===== src/rtl/reg_bridge_pkg.sv =====
// Shared definitions for reg_bridge: register-port opcodes, FSM encoding, command record.
// The command record grows by one poll bit when REG_BRIDGE_POLL_EN is defined.
package reg_bridge_pkg;

  localparam logic [1:0] CTL_NOP   = 2'h0;
  localparam logic [1:0] CTL_READ  = 2'h1;
  localparam logic [1:0] CTL_WRITE = 2'h2;

  localparam int ADDR_W = 32;
  localparam int DATA_W = 32;

  typedef enum logic [1:0] {
    ST_IDLE,
    ST_ISSUE,
    ST_WAIT,
    ST_RESP
  } state_e;

  typedef struct packed {
`ifdef REG_BRIDGE_POLL_EN
    logic              poll;
`endif
    logic              write;
    logic [ADDR_W-1:0] addr;
    logic [DATA_W-1:0] data;
  } cmd_t;

  localparam int CMD_W = $bits(cmd_t);

  function automatic logic [1:0] op_ctl(input logic write);
    return write ? CTL_WRITE : CTL_READ;
  endfunction

endpackage


===== src/rtl/reg_bridge_cmd_fifo.sv =====
// Synchronous DEPTH-entry command FIFO; head visible combinationally, 1-cycle write-to-read.
// Backpressure: o_full blocks pushes; pointers carry an extra wrap bit.
module cmd_fifo #(
  parameter int DEPTH = 4,
  parameter int WIDTH = 65
) (
  input  logic             i_clk,
  input  logic             i_rst,
  input  logic             i_push,
  input  logic [WIDTH-1:0] i_din,
  input  logic             i_pop,
  output logic [WIDTH-1:0] o_dout,
  output logic             o_full,
  output logic             o_empty
);

  localparam int AW = $clog2(DEPTH);

  logic [AW:0]      wr_ptr_q, wr_ptr_d;
  logic [AW:0]      rd_ptr_q, rd_ptr_d;
  logic [WIDTH-1:0] mem_q [DEPTH];
  logic [WIDTH-1:0] mem_d [DEPTH];
  logic             do_push;
  logic             do_pop;

  assign o_empty = (wr_ptr_q == rd_ptr_q);
  assign o_full  = (wr_ptr_q[AW] != rd_ptr_q[AW]) &&
                   (wr_ptr_q[AW-1:0] == rd_ptr_q[AW-1:0]);
  assign o_dout  = mem_q[rd_ptr_q[AW-1:0]];

  assign do_push = i_push && !o_full;
  assign do_pop  = i_pop && !o_empty;

  always_comb begin
    wr_ptr_d = wr_ptr_q;
    rd_ptr_d = rd_ptr_q;
    mem_d    = mem_q;
    if (do_push) begin
      mem_d[wr_ptr_q[AW-1:0]] = i_din;
      wr_ptr_d = wr_ptr_q + 1'b1;
    end
    if (do_pop) begin
      rd_ptr_d = rd_ptr_q + 1'b1;
    end
  end

  always_ff @(posedge i_clk) begin
    if (!i_rst) begin
      wr_ptr_q <= '0;
      rd_ptr_q <= '0;
    end else begin
      wr_ptr_q <= wr_ptr_d;
      rd_ptr_q <= rd_ptr_d;
    end
  end

  // Storage needs no reset: the pointers alone define which entries are live.
  always_ff @(posedge i_clk) begin
    mem_q <= mem_d;
  end

endmodule


===== src/rtl/reg_bridge.sv =====
// Host command sequencer onto the ctl/addr/data register port; one op in flight, write rsp at N+3, read at N+3+RD_LAT.
// Commands stall when the FIFO is full; a response holds until i_rsp_ready. Poll reads with REG_BRIDGE_POLL_EN.
module reg_bridge
  import reg_bridge_pkg::*;
#(
  parameter int DEPTH    = 4,
  parameter int RD_LAT   = 1,
  parameter int POLL_MAX = 255
) (
  input  logic              i_clk,
  input  logic              i_rst,
  input  logic              i_cmd_valid,
  output logic              o_cmd_ready,
  input  logic              i_cmd_write,
  input  logic [ADDR_W-1:0] i_cmd_addr,
  input  logic [DATA_W-1:0] i_cmd_data,
`ifdef REG_BRIDGE_POLL_EN
  input  logic              i_cmd_poll,
  output logic              o_rsp_tmo,
`endif
  output logic              o_rsp_valid,
  input  logic              i_rsp_ready,
  output logic [DATA_W-1:0] o_rsp_data,
  output logic              o_rsp_write,
  output logic [1:0]        o_reg_ctl,
  output logic [ADDR_W-1:0] o_reg_addr,
  output logic [DATA_W-1:0] o_reg_data,
  input  logic [DATA_W-1:0] i_reg_data,
  output logic              o_busy
);

  cmd_t             cmd_in;
  cmd_t             cmd_head;
  logic [CMD_W-1:0] fifo_dout;
  logic             fifo_full;
  logic             fifo_empty;
  logic             fifo_pop;

  state_e            state_q, state_d;
  cmd_t              cmd_q, cmd_d;
  logic [2:0]        cnt_q, cnt_d;
  logic [1:0]        ctl_q, ctl_d;
  logic [ADDR_W-1:0] addr_q, addr_d;
  logic [DATA_W-1:0] wdata_q, wdata_d;
  logic              rsp_valid_q, rsp_valid_d;
  logic [DATA_W-1:0] rsp_data_q, rsp_data_d;
  logic              rsp_write_q, rsp_write_d;

`ifdef REG_BRIDGE_POLL_EN
  localparam int PCW = $clog2(POLL_MAX + 1);
  logic [PCW-1:0] poll_cnt_q, poll_cnt_d;
  logic           rsp_tmo_q, rsp_tmo_d;
`endif

  always_comb begin
    cmd_in       = '0;
    cmd_in.write = i_cmd_write;
    cmd_in.addr  = i_cmd_addr;
    cmd_in.data  = i_cmd_data;
`ifdef REG_BRIDGE_POLL_EN
    cmd_in.poll  = i_cmd_poll;
`endif
  end

  assign cmd_head = cmd_t'(fifo_dout);

  cmd_fifo #(
    .DEPTH (DEPTH),
    .WIDTH (CMD_W)
  ) u_cmd_fifo (
    .i_clk   (i_clk),
    .i_rst   (i_rst),
    .i_push  (i_cmd_valid),
    .i_din   (cmd_in),
    .i_pop   (fifo_pop),
    .o_dout  (fifo_dout),
    .o_full  (fifo_full),
    .o_empty (fifo_empty)
  );

  always_comb begin
    state_d     = state_q;
    cmd_d       = cmd_q;
    cnt_d       = cnt_q;
    ctl_d       = CTL_NOP;
    addr_d      = addr_q;
    wdata_d     = wdata_q;
    rsp_valid_d = rsp_valid_q;
    rsp_data_d  = rsp_data_q;
    rsp_write_d = rsp_write_q;
    fifo_pop    = 1'b0;
`ifdef REG_BRIDGE_POLL_EN
    poll_cnt_d  = poll_cnt_q;
    rsp_tmo_d   = rsp_tmo_q;
`endif
    case (state_q)
      ST_IDLE: begin
        if (!fifo_empty) begin
          fifo_pop = 1'b1;
          cmd_d    = cmd_head;
          state_d  = ST_ISSUE;
`ifdef REG_BRIDGE_POLL_EN
          poll_cnt_d = '0;
`endif
        end
      end
      ST_ISSUE: begin
        ctl_d   = op_ctl(cmd_q.write);
        addr_d  = cmd_q.addr;
        wdata_d = cmd_q.data;
        if (cmd_q.write) begin
          state_d = ST_RESP;
        end else begin
          cnt_d   = 3'(RD_LAT);
          state_d = ST_WAIT;
        end
      end
      ST_WAIT: begin
        if (cnt_q != 3'd0) begin
          cnt_d = cnt_q - 3'd1;
        end else begin
`ifdef REG_BRIDGE_POLL_EN
          if (cmd_q.poll && !i_reg_data[0] && (poll_cnt_q != PCW'(POLL_MAX))) begin
            poll_cnt_d = poll_cnt_q + 1'b1;
            state_d    = ST_ISSUE;
          end else begin
            rsp_data_d  = i_reg_data;
            rsp_write_d = 1'b0;
            rsp_tmo_d   = cmd_q.poll && !i_reg_data[0];
            rsp_valid_d = 1'b1;
            state_d     = ST_RESP;
          end
`else
          rsp_data_d  = i_reg_data;
          rsp_write_d = 1'b0;
          rsp_valid_d = 1'b1;
          state_d     = ST_RESP;
`endif
        end
      end
      ST_RESP: begin
        // Writes arrive here without a response yet; reads arrive with it already raised.
        if (!rsp_valid_q) begin
          rsp_valid_d = 1'b1;
          rsp_data_d  = '0;
          rsp_write_d = 1'b1;
`ifdef REG_BRIDGE_POLL_EN
          rsp_tmo_d   = 1'b0;
`endif
        end else if (i_rsp_ready) begin
          rsp_valid_d = 1'b0;
          state_d     = ST_IDLE;
        end
      end
      default: state_d = ST_IDLE;
    endcase
  end

  always_ff @(posedge i_clk) begin
    if (!i_rst) begin
      state_q     <= ST_IDLE;
      cmd_q       <= '0;
      cnt_q       <= '0;
      ctl_q       <= CTL_NOP;
      addr_q      <= '0;
      wdata_q     <= '0;
      rsp_valid_q <= 1'b0;
      rsp_data_q  <= '0;
      rsp_write_q <= 1'b0;
`ifdef REG_BRIDGE_POLL_EN
      poll_cnt_q  <= '0;
      rsp_tmo_q   <= 1'b0;
`endif
    end else begin
      state_q     <= state_d;
      cmd_q       <= cmd_d;
      cnt_q       <= cnt_d;
      ctl_q       <= ctl_d;
      addr_q      <= addr_d;
      wdata_q     <= wdata_d;
      rsp_valid_q <= rsp_valid_d;
      rsp_data_q  <= rsp_data_d;
      rsp_write_q <= rsp_write_d;
`ifdef REG_BRIDGE_POLL_EN
      poll_cnt_q  <= poll_cnt_d;
      rsp_tmo_q   <= rsp_tmo_d;
`endif
    end
  end

  assign o_cmd_ready = !fifo_full;
  assign o_rsp_valid = rsp_valid_q;
  assign o_rsp_data  = rsp_data_q;
  assign o_rsp_write = rsp_write_q;
  assign o_reg_ctl   = ctl_q;
  assign o_reg_addr  = addr_q;
  assign o_reg_data  = wdata_q;
  assign o_busy      = !fifo_empty || (state_q != ST_IDLE);
`ifdef REG_BRIDGE_POLL_EN
  assign o_rsp_tmo   = rsp_tmo_q;
`endif

endmodule

===== config.mk =====
export PLATFORM = asap7
export DESIGN_NAME = reg_bridge
export DESIGN_NICKNAME = d
export VERILOG_FILES = /design/src/rtl/reg_bridge_pkg.sv /design/src/rtl/reg_bridge_cmd_fifo.sv /design/src/rtl/reg_bridge.sv
export SDC_FILE = /design/constraint.sdc
export NUM_CORES = 1
export LEC_CHECK = 0
export ABC_CLOCK_PERIOD_IN_PS = 530
export BUFFER_PORTS_ARGS = -buffer_cell BUFx2_ASAP7_75t_R
export CORE_ASPECT_RATIO = 0.9
export CORE_MARGIN = 1
export CORE_UTILIZATION = 60
export CORNER = WC
export DETAILED_ROUTE_END_ITERATION = 6
export PLACE_DENSITY = 0.84
export SYNTH_ARGS = -nofsm -noshare
export SYNTH_HDL_FRONTEND = slang
export SYNTH_SLANG_ARGS = --single-unit

===== constraint.sdc =====
# times in ps, capacitances in fF
create_clock -name i_clk -period 530 [get_ports i_clk]
set_input_delay 106 -clock i_clk [delete_from_list [all_inputs] [get_ports i_clk]]
set_output_delay 106 -clock i_clk [all_outputs]
set_load 2 [all_outputs]

==> results of run 1 <==
cells by family after synthesis:
group | after synthesis | share of synthesized area (%)
simple gates | 748 | 23.3
buf+inv | 561 | 12.5
compound gates | 509 | 19.1
flops | 436 | 44.6
xor+xnor | 8 | 0.450
per-stage QoR:
stage	power, mW	TNS [ps]	util (%)
final	3.10	0	63.5
after global routing	3.19	-11.5	63.5
after CTS	3.09	0	63.5
after detailed placement	2.54	0	61.1
after global placement	2.53	0	61.1
after floorplan	2.43	0	-
cells in the final DEF, fill, tap and decap left out, types with 5 or more instances in the layout:
master	netlist	layout
AND5x1	32	32
AO21x1	85	85
BUFx5	0	5
AO21x2	80	80
BUFx16f	0	22
DFFHQNx1	436	432
OR3x1	134	134
AND2x2	39	39
BUFx3	17	16
BUFx2	204	238
NAND2x1	330	330
OA21x2	135	135
XNOR2x2	5	5
INVx1	306	303
OA211x2	198	198
AND3x1	203	203
BUFx6f	22	15
state kept, by name (all words and copies together) (netlist names), 2 cells and up:
| name | cells |
|---|---|
| o_rsp_data | 32 |
| cmd_q | 65 |
| state_q | 2 |
| o_reg_addr | 32 |
| u_cmd_fifo.wr_ptr_q | 3 |
| u_cmd_fifo.mem_q | 260 |
| o_reg_data | 32 |
| cnt_q | 3 |
| u_cmd_fifo.rd_ptr_q | 3 |
| o_reg_ctl | 2 |
synth_stat cells:
cell type,count,share of area (%)
DFFHQNx1,436,45
OR4x1,2,0.072
BUFx12f,9,0.83
AO21x2,80,2.9
INVx1,306,4.7
NAND3x1,1,0.056
AND5x1,32,1.3
OR2x2,1,0.031
BUFx2,204,5.2
NAND2x1,330,10
BUFx6f,22,1.1
OAI21x1,4,0.16
OA211x2,198,8.1
AO31x2,3,0.25
AND4x1,2,0.072
XOR2x2,3,0.17
BUFx4f,3,0.12
AND3x1,203,6.2
AO21x1,85,2.6
OA21x2,135,4.8
AO32x1,1,0.041
AOI211x1,1,0.061
XNOR2x2,5,0.28
AO22x1,1,0.046
OA31x2,1,0.077
BUFx3,17,0.52
OR3x1,134,4.1
AND2x2,39,1.2
NOR2x1,4,0.12
final cells by class:
cell class / count / area (um^2)
Clock buffer: 40 / 9.94
Fill cell: 2343 / 171
Timing Repair Buffer: 266 / 20.9
Tap cell: 152 / 4.43
Sequential cell: 436 / 127
Multi-Input combinational cell: 1265 / 122
Clock inverter: 3 / 0.467
Inverter: 306 / 13.5
worst max path at each step:
| stage | cells past startpoint | slack (ps) | start | endpoint |
|---|---|---|---|---|
| final | 3 | 11 | u_cmd_fifo.rd_ptr_q[1] | o_busy |
| after global routing | 3 | -12 | u_cmd_fifo.rd_ptr_q[1] | o_busy |
| after CTS | 3 | 0.4 | u_cmd_fifo.rd_ptr_q[0] | o_busy |
| after detailed placement | 5 | 61 | u_cmd_fifo.rd_ptr_q[0] | u_cmd_fifo.wr_ptr_q[0] |
| after global placement | 5 | 63 | u_cmd_fifo.rd_ptr_q[1] | u_cmd_fifo.wr_ptr_q[0] |
| after floorplan | 6 | 138 | u_cmd_fifo.rd_ptr_q[0] | u_cmd_fifo.mem_q[14] |
layer usage:
metal	wire, um	GRT usage [%]	share of wire (%)
M7	0	0	0
M6	0	0	0
M5	225	2.73	4.1
M4	609	1.98	11
M3	2700	23.9	49
M2	2000	27.3	36
power breakdown:
part	leakage, nW	switching [mW]	total, mW	internal [mW]
combinational	2100	0.545	1.11	0.564
sequential	1270	0.142	1.42	1.28
clock	214	0.257	0.564	0.307
total	3580	0.943	3.10	2.15
repair_timing:
action,4_1_cts,5_1_grt
setup buffers,7,5
hold buffers,0,0
pin swaps,0,4
endpoints found under the hold margin,0,0
setup endpoints to repair,2,2
resized for setup,1,2
critical path, delay by kind of cell, from the launching register on:
kind                      cells  cell delay (ps)
and+or+nand+nor               1               70
DFF                           1              119
xor gates and xnor gates      1               52
buffers and inverters         1               38
==> results.md, run 1 <==
* Syn avg cell area at 0.126 um^2
* Worst hold margin at 9.97 ps
* Post-Layout Cell Count at 2468
* TritonCTS Buffers at 24
* Clock buffer depth at 3
* GRT Total Usage at 11.5%
* Tmin final at 519 ps
* Post-synth net total at 2363
* Post-DP Area at 287 um^2
* Synth-to-layout area growth at 4.80%
* Vias at 19100
* I/O Pins at 203
* Leakage at 3580 nW
* Core ar. at 470 um^2
* Mapped Area at 285 um^2
* Fin. Hold Viols at 0
* Largest net degree at the start of global routing at 138
* GRT overflow at 0
* CP Launch Type: register
* Finished Cell Area at 299 um^2
* RSZ-0062 raised after global routing: true
* Total number of yosys warnings at 1
* Worst slack, placed at 61.4 ps
* PnR worst setup slack at 11.0 ps
* Final Skew at 13.7 ps
* FMAX at 1.93 GHz
* Die Wd at 25.0 um
* Worst flop-to-flop path endpoint: cmd_q[32]
* Rows at 76
* RR Startpoint: u_cmd_fifo.rd_ptr_q[1]
* CP Cell Sequence: XOR2x2 -> OR4x1 -> BUFx3
* Slew @ Worst Pin at 299 ps
* Final WL at 5530 um
* Hold path start: i_cmd_addr[8]
* CTS root buf: BUFx8
* Slowest Stage Delay on Critical Path at 119 ps
* CP max-delay cell: DFFHQNx3
* Inst Count DP at 2413
* Placer congestion estimate at 0.539
* Synthesis-stage register bit count at 436
* Hold endpoint: u_cmd_fifo.mem_q[235]
* Iteration count of the initial detailed-routing pass at 5
* DR iter-0 viols at 442
* Chip height at 22.7 um
* Port buffer count at 202
* Antenna Cells at 0
* Relative slew slack at 6.65%
* Worst hold path depth at 2
* Clk sinks at 436
* Worst Path Arrival at 413 ps
* Final Max Tran Viols at 0
* Net count, final at 2400
* CTS H-tree depth at 1
* Outcome: complete, no violations
* Via density at 7.74
* # setup viols final at 0
* Starting Density at 60.6%
* Pwr Density at 10400 nW/um^2
* Die area at 566 um^2
* Crit end category: output pin
* Crit Path Category: reg2out
* First-pass GRT wire length at 8650 um
* Clk slew on worst S/H paths at 26 ps
* Worst-Skew Late Latency at 136 ps
* Number of global-route vias before repair at 17400
* Worst R2R Path Depth at 6
* WL/cell at 2.24 um
* Reg2reg setup slack at 43 ps
* MaxCap Viol Count at 0
* Mapped Cells at 2262
* CTS tree: built
* DPL Wire Length at 3500 um
* Share of the clock period used by the worst path at 97.9%
* Synth unique cells at 29
* HP Class: in2reg
* Maximum VDD drop at 0.00361 V
* Sequential area share after synthesis at 44.6%
* Detail Route Antenna Nets at 0
* Share of cells above drive strength 1 at 33.7%
* CP Max Fanout at 4
* Residual DRC at 0
* CP required at 424 ps
(Power assumes the default switching activity.)
==> inputs of run 2 (changes only) <==
--- a/config.mk
+++ b/config.mk
@@ -6,7 +6,7 @@
 export NUM_CORES = 1
 export LEC_CHECK = 0
 export ABC_CLOCK_PERIOD_IN_PS = 530
-export BUFFER_PORTS_ARGS = -buffer_cell BUFx2_ASAP7_75t_R
+export BUFFER_PORTS_ARGS = -buffer_cell BUFx3_ASAP7_75t_R
 export CORE_ASPECT_RATIO = 0.9
 export CORE_MARGIN = 1
 export CORE_UTILIZATION = 60
==> run 2 against run 1 <==
Net effect:
- sequential power about the same
- utilization increased by 0.54 points
- wire length decreased by 0.63%
- cell count is essentially flat
- critical path depth stayed put
- die area stayed put
- cell area rose by 0.84%
- first-iteration DRC count grew 29%
- critical path type unchanged
==> results.md, run 2 (synthesis gave the netlist of run 1 again) <==
* Largest net degree at the start of global routing at 108
* Biggest regs: u_cmd_fifo.mem_q (260), cmd_q (65)
* Net count, final at 2398
* Core ar. at 470 um^2
* Max reg flops at 260
* Pwr Density at 10300 nW/um^2
* First-pass GRT wire length at 8660 um
* Final WL at 5490 um
* Number of global-route vias before repair at 17500
* Fin. Hold Viols at 0
* Seq pwr share at 45.7%
* Residual DRC at 0
* Most flops, register: u_cmd_fifo.mem_q
* Vias at 19100
* Slew @ Worst Pin at 251 ps
* CTS tree: built
* Worst hold margin at 6.04 ps
* Chip height at 22.7 um
* TritonCTS Buffers at 24
* CP Launch Type: register
* Setup TNS at 0 ps
* Switching share of total power at 30.5%
* Outcome: complete, no violations
* CTS root buf: BUFx8
* Number of fillers in the final layout at 2374
* WL/cell at 2.23 um
* Placer congestion estimate at 0.533
* Clock Power Share at 17.9%
* Crit Path Category: reg2out
* Leakage at 3710 nW
* Via density at 7.75
* NetSw at 0.948 mW
* CP Max Fanout at 4
* DR iter-0 viols at 570
* FMAX at 1.92 GHz
* Clk sinks at 436
* Total power at 3.10 mW
* Post-layout util at 64.1%
* GRT overflow at 0
* Share of cells above drive strength 1 at 33.7%
* Share of the clock period used by the worst path at 98.5%
* Starting Density at 60.6%
* I/O Pins at 203
* GRT Total Usage at 11.5%
* Worst slack, placed at 65.9 ps
* Iteration count of the initial detailed-routing pass at 4
* MaxCap Viol Count at 0
* HP Class: in2reg
* # setup viols final at 0
* Antenna Cells at 0
* Area occupied by multi-input gates at 122 um^2
* Die area at 566 um^2
* Die Wd at 25.0 um
* Clock buffer depth at 3
* Rows at 76
* CP required at 424 ps
* Commonest non-fill, non-tap cell in the layout: DFFHQNx1
* Gate power share at 36.4%
* Relative slew slack at 21.7%
* Port buffer count at 202
* Worst-Skew Late Latency at 137 ps
* RSZ-0062 raised after global routing: true
* Maximum VDD drop at 0.00453 V
* CTS H-tree depth at 1
* Clk slew on worst S/H paths at 26 ps
* Crit end category: output pin
* Final Max Tran Viols at 0
* Final Skew at 15.5 ps
* Tmin final at 522 ps
* Most frequent cells in the layout: 432 x DFFHQNx1, 330 x NAND2x1, 304 x INVx1, 207 x BUFx3, 203 x AND3x1
* Register Area at 127 um^2
* Detail Route Antenna Nets at 0
* Internal at 2.15 mW
* Synth-to-layout area growth at 5.68%
* Worst Path Arrival at 416 ps
* PnR worst setup slack at 7.87 ps
* DPL Wire Length at 3410 um
==> run 2: through the flow <==
step                      area [um^2]  cells
after global routing              301   2467
after global placement            289   2402
after detailed placement          289   2402
after floorplan                   285   2262
after CTS                         300   2451
final                             301   2467
==> run 2: layout make-up <==
cell class	instances	area share, %
flip-flops and latches	436	42.3
multi-input cells	1265	40.5
repair buffers	264	7.86
inverters	306	4.47
clock buffers	36	3.07
well taps	152	1.47
clock inverters	8	0.329
==> run 2: worst max-delay path, stage by stage (launching register included) <==
cell	delay, ps
DFFHQNx3	117
XOR2x2	53
OR4x1	72
BUFx3	40
==> run 2: power by group through the flow <==
| stage | clock [mW] | sequential [mW] | combinational (mW) |
|---|---|---|---|
| after global placement | 0 | 1.45 | 1.10 |
| after detailed placement | 0 | 1.45 | 1.11 |
| after floorplan | 0 | 1.43 | 0.998 |
| after global routing | 0.581 | 1.43 | 1.19 |
| final | 0.556 | 1.42 | 1.13 |
| after CTS | 0.559 | 1.42 | 1.12 |
==> run 2: what timing repair did <==
item                                    CTS  global route
endpoints found under the setup margin    2             2
hold buffers                              0            10
setup buffers                             5             6
pin swaps                                 0             2
resized for setup                         1             0
hold endpoints to repair                  0            10
==> run 2: worst paths after layout <==
check,slack (ps),end,startpoint,cells after the start
worst min-delay path,6,u_cmd_fifo.mem_q[207],i_cmd_data[12],2
worst max register to register,26,cmd_q[29],u_cmd_fifo.rd_ptr_q[1],7
worst max-delay path,8,o_busy,u_cmd_fifo.rd_ptr_q[1],3
worst min register to register,97,u_cmd_fifo.mem_q[82],u_cmd_fifo.mem_q[82],2
==> run 2: layer usage <==
metal	track usage [%]	vias up	share of wire [%]	wire, um
M1	-	7468	-	-
M2	27.2	10300	36	2000
M3	23.9	1183	49	2700
M4	2.00	206	10	575
M5	2.65	4	3.9	215
M6	0	0	0	0
M7	0	-	0	0
==> inputs of run 3 (changes only) <==
--- a/config.mk
+++ b/config.mk
@@ -7,7 +7,7 @@
 export LEC_CHECK = 0
 export ABC_CLOCK_PERIOD_IN_PS = 530
 export BUFFER_PORTS_ARGS = -buffer_cell BUFx3_ASAP7_75t_R
-export CORE_ASPECT_RATIO = 0.9
+export CORE_ASPECT_RATIO = 1.1
 export CORE_MARGIN = 1
 export CORE_UTILIZATION = 60
 export CORNER = WC
==> constraint.sdc (replaced) <==
# times in ps, capacitances in fF
create_clock -name i_clk -period 530 [get_ports i_clk]
set_input_delay 0 -clock i_clk [delete_from_list [all_inputs] [get_ports i_clk]]
set_output_delay 0 -clock i_clk [all_outputs]
set_load 2 [all_outputs]
==> run 3 against run 2 <==
Net effect:
- hold slack got worse by 0.074 ps
- clock power rose by 3%
- register-to-register slack improved by 14 ps
- global-route usage rose by 1.4 points
- critical path depth rose by 3
- cell area rose by 11%
- critical path type is now reg2reg
- largest cell class unchanged
==> results.md, run 3 (synthesis gave the netlist of run 1 again) <==
* Cell family with most CP delay: buffers and inverters
* Share of the clock period used by the worst path at 92.5%
* Commonest non-fill, non-tap cell in the layout: BUFx2
* Total power at 3.20 mW
* Relative slew slack at 14.8%
* CP Cell Sequence: INVx1 -> BUFx2 -> AND5x1 -> BUFx2 -> AO21x1 -> BUFx2
* Biggest regs: u_cmd_fifo.mem_q (260), cmd_q (65)
* Leakage at 4200 nW
* CTS H-tree depth at 1
* I/O Pins at 203
* GRT overflow at 0
* Setup bufs post-CTS at 0
* Final WL at 6190 um
* Die Wd at 22.8 um
* DPL Wire Length at 3400 um
* Iteration count of the initial detailed-routing pass at 4
* # setup viols final at 0
* GRT busiest layer: M2
* Gate power share at 37.5%
* Final Skew at 16.2 ps
* DR iter-0 viols at 554
* Placer congestion estimate at 0.541
* CP max-delay cell: DFFHQNx1
* GRT Total Usage at 12.8%
* Max reg flops at 260
* CTS tree: built
* Clock buffer depth at 3
* Pwr Density at 9590 nW/um^2
* Switching share of total power at 30.7%
* TritonCTS Buffers at 24
* Synth-to-layout area growth at 17.3%
* CP required at 639 ps
* FMAX at 2.04 GHz
* Outcome: complete, no violations
* Detail Route Antenna Nets at 0
* Share of cells above drive strength 1 at 44.2%
* RSZ-0062 raised after global routing: false
* Vias at 21400
* WP buf/inv at 4
* Final Max Tran Viols at 0
* HP Class: in2reg
* Die area at 566 um^2
* Clk sinks at 436
* Setup TNS at 0 ps
* Maximum VDD drop at 0.00455 V
* Port buffer count at 202
* Clock Power Share at 18.0%
* Clk slew on worst S/H paths at 27 ps
* Number of fillers in the final layout at 2121
* Slew @ Worst Pin at 272 ps
* NetSw at 0.982 mW
* First-pass GRT wire length at 9760 um
* CP Max Fanout at 32
* Most flops, register: u_cmd_fifo.mem_q
* WL/cell at 2.12 um
* Worst-Skew Late Latency at 137 ps
* Number of global-route vias before repair at 19900
* Antenna Cells at 0
* Fin. Hold Viols at 0
* Seq pwr share at 44.5%
* GRT M4 Usage at 2.49%
* CP Launch Type: register
* Crit Path Category: reg2reg
* Largest net degree at the start of global routing at 114
* MaxCap Viol Count at 0
* Internal at 2.22 mW
* Starting Density at 60.6%
* Grt M2 use at 29.2%
* Most frequent cells in the layout: 475 x BUFx2, 433 x DFFHQNx1, 330 x NAND2x1, 304 x INVx1, 212 x BUFx3
* CTS root buf: BUFx8
* Chip height at 24.9 um
* Worst Path Arrival at 599 ps
* Most used cell, CP: BUFx2
* Core ar. at 470 um^2
* Net count, final at 2837
* Rows at 84
* M3 GRT Util at 27.9%
* Crit end category: register
* Slowest Stage Delay on Critical Path at 117 ps
* Tmin final at 490 ps
* Residual DRC at 0
* Via density at 7.33
## run 3: area by class of cell
class | instances | area [um^2] | area share [%]
Clock inverter | 8 | 1.18 | 0.354
Clock buffer | 36 | 9.68 | 2.90
Multi-Input combinational cell | 1265 | 122 | 36.5
Inverter | 306 | 13.4 | 4.02
Tap cell | 168 | 4.90 | 1.47
Sequential cell | 436 | 127 | 38.1
Timing Repair Buffer | 703 | 55.5 | 16.6
## run 3: per-stage QoR
| step | hold slack, ps | worst slack [ps] | util [%] | instance area [um^2] | cells |
|---|---|---|---|---|---|
| 2_1_floorplan | 17.1 | 138 | - | 285 | 2262 |
| 3_3_place_gp | 44.5 | 65.8 | 61.6 | 290 | 2421 |
| 3_5_place_dp | 44.9 | 61.6 | 61.6 | 290 | 2421 |
| 4_1_cts | 0.189 | 54.8 | 71.0 | 334 | 2920 |
| 5_1_grt | 1.24 | 26.3 | 71.0 | 334 | 2922 |
| 6_report | 5.97 | 39.9 | 71.0 | 334 | 2922 |
## run 3: tightest hold or removal path, cell delays in order
cell and delay (ps):
BUFx2 24, BUFx2 28, BUFx3 25, BUFx2 30
AND3x1 23, AO21x2 30
## run 3: routing by layer
| metal | share of wire [%] | up-vias | wire, um |
|---|---|---|---|
| M7 | 0 | - | 0 |
| M6 | 0 | 0 | 0 |
| M5 | 2.6 | 0 | 160 |
| M4 | 13 | 165 | 783 |
| M3 | 50 | 1553 | 3120 |
| M2 | 34 | 11400 | 2120 |
| M1 | - | 8346 | - |
## run 3: path summary, 6_finish.rpt
path                              from               endpoint  slack, ps  depth (start not counted)
setup / recovery            state_q[1]         o_rsp_data[11]         40                          6
hold / removal           i_cmd_addr[9]  u_cmd_fifo.mem_q[106]          6                          6
setup reg to reg            state_q[1]         o_rsp_data[11]         40                          6
hold reg to reg   u_cmd_fifo.mem_q[68]   u_cmd_fifo.mem_q[68]         97                          2
## run 3: what timing repair did
action | in CTS | in global routing
hold endpoints to repair | 321 | 2
gates resized for setup | 0 | 0
hold buffers | 455 | 2
setup endpoints to repair | 0 | 0
## run 3: power by group through the flow
stage                     logic [mW]  registers (mW)  clock network [mW]
after detailed placement        1.11            1.45                   0
after global routing            1.26            1.44               0.597
final                           1.20            1.43               0.575
after CTS                       1.19            1.42               0.577
after global placement          1.10            1.45                   0
after floorplan                0.998            1.43                   0
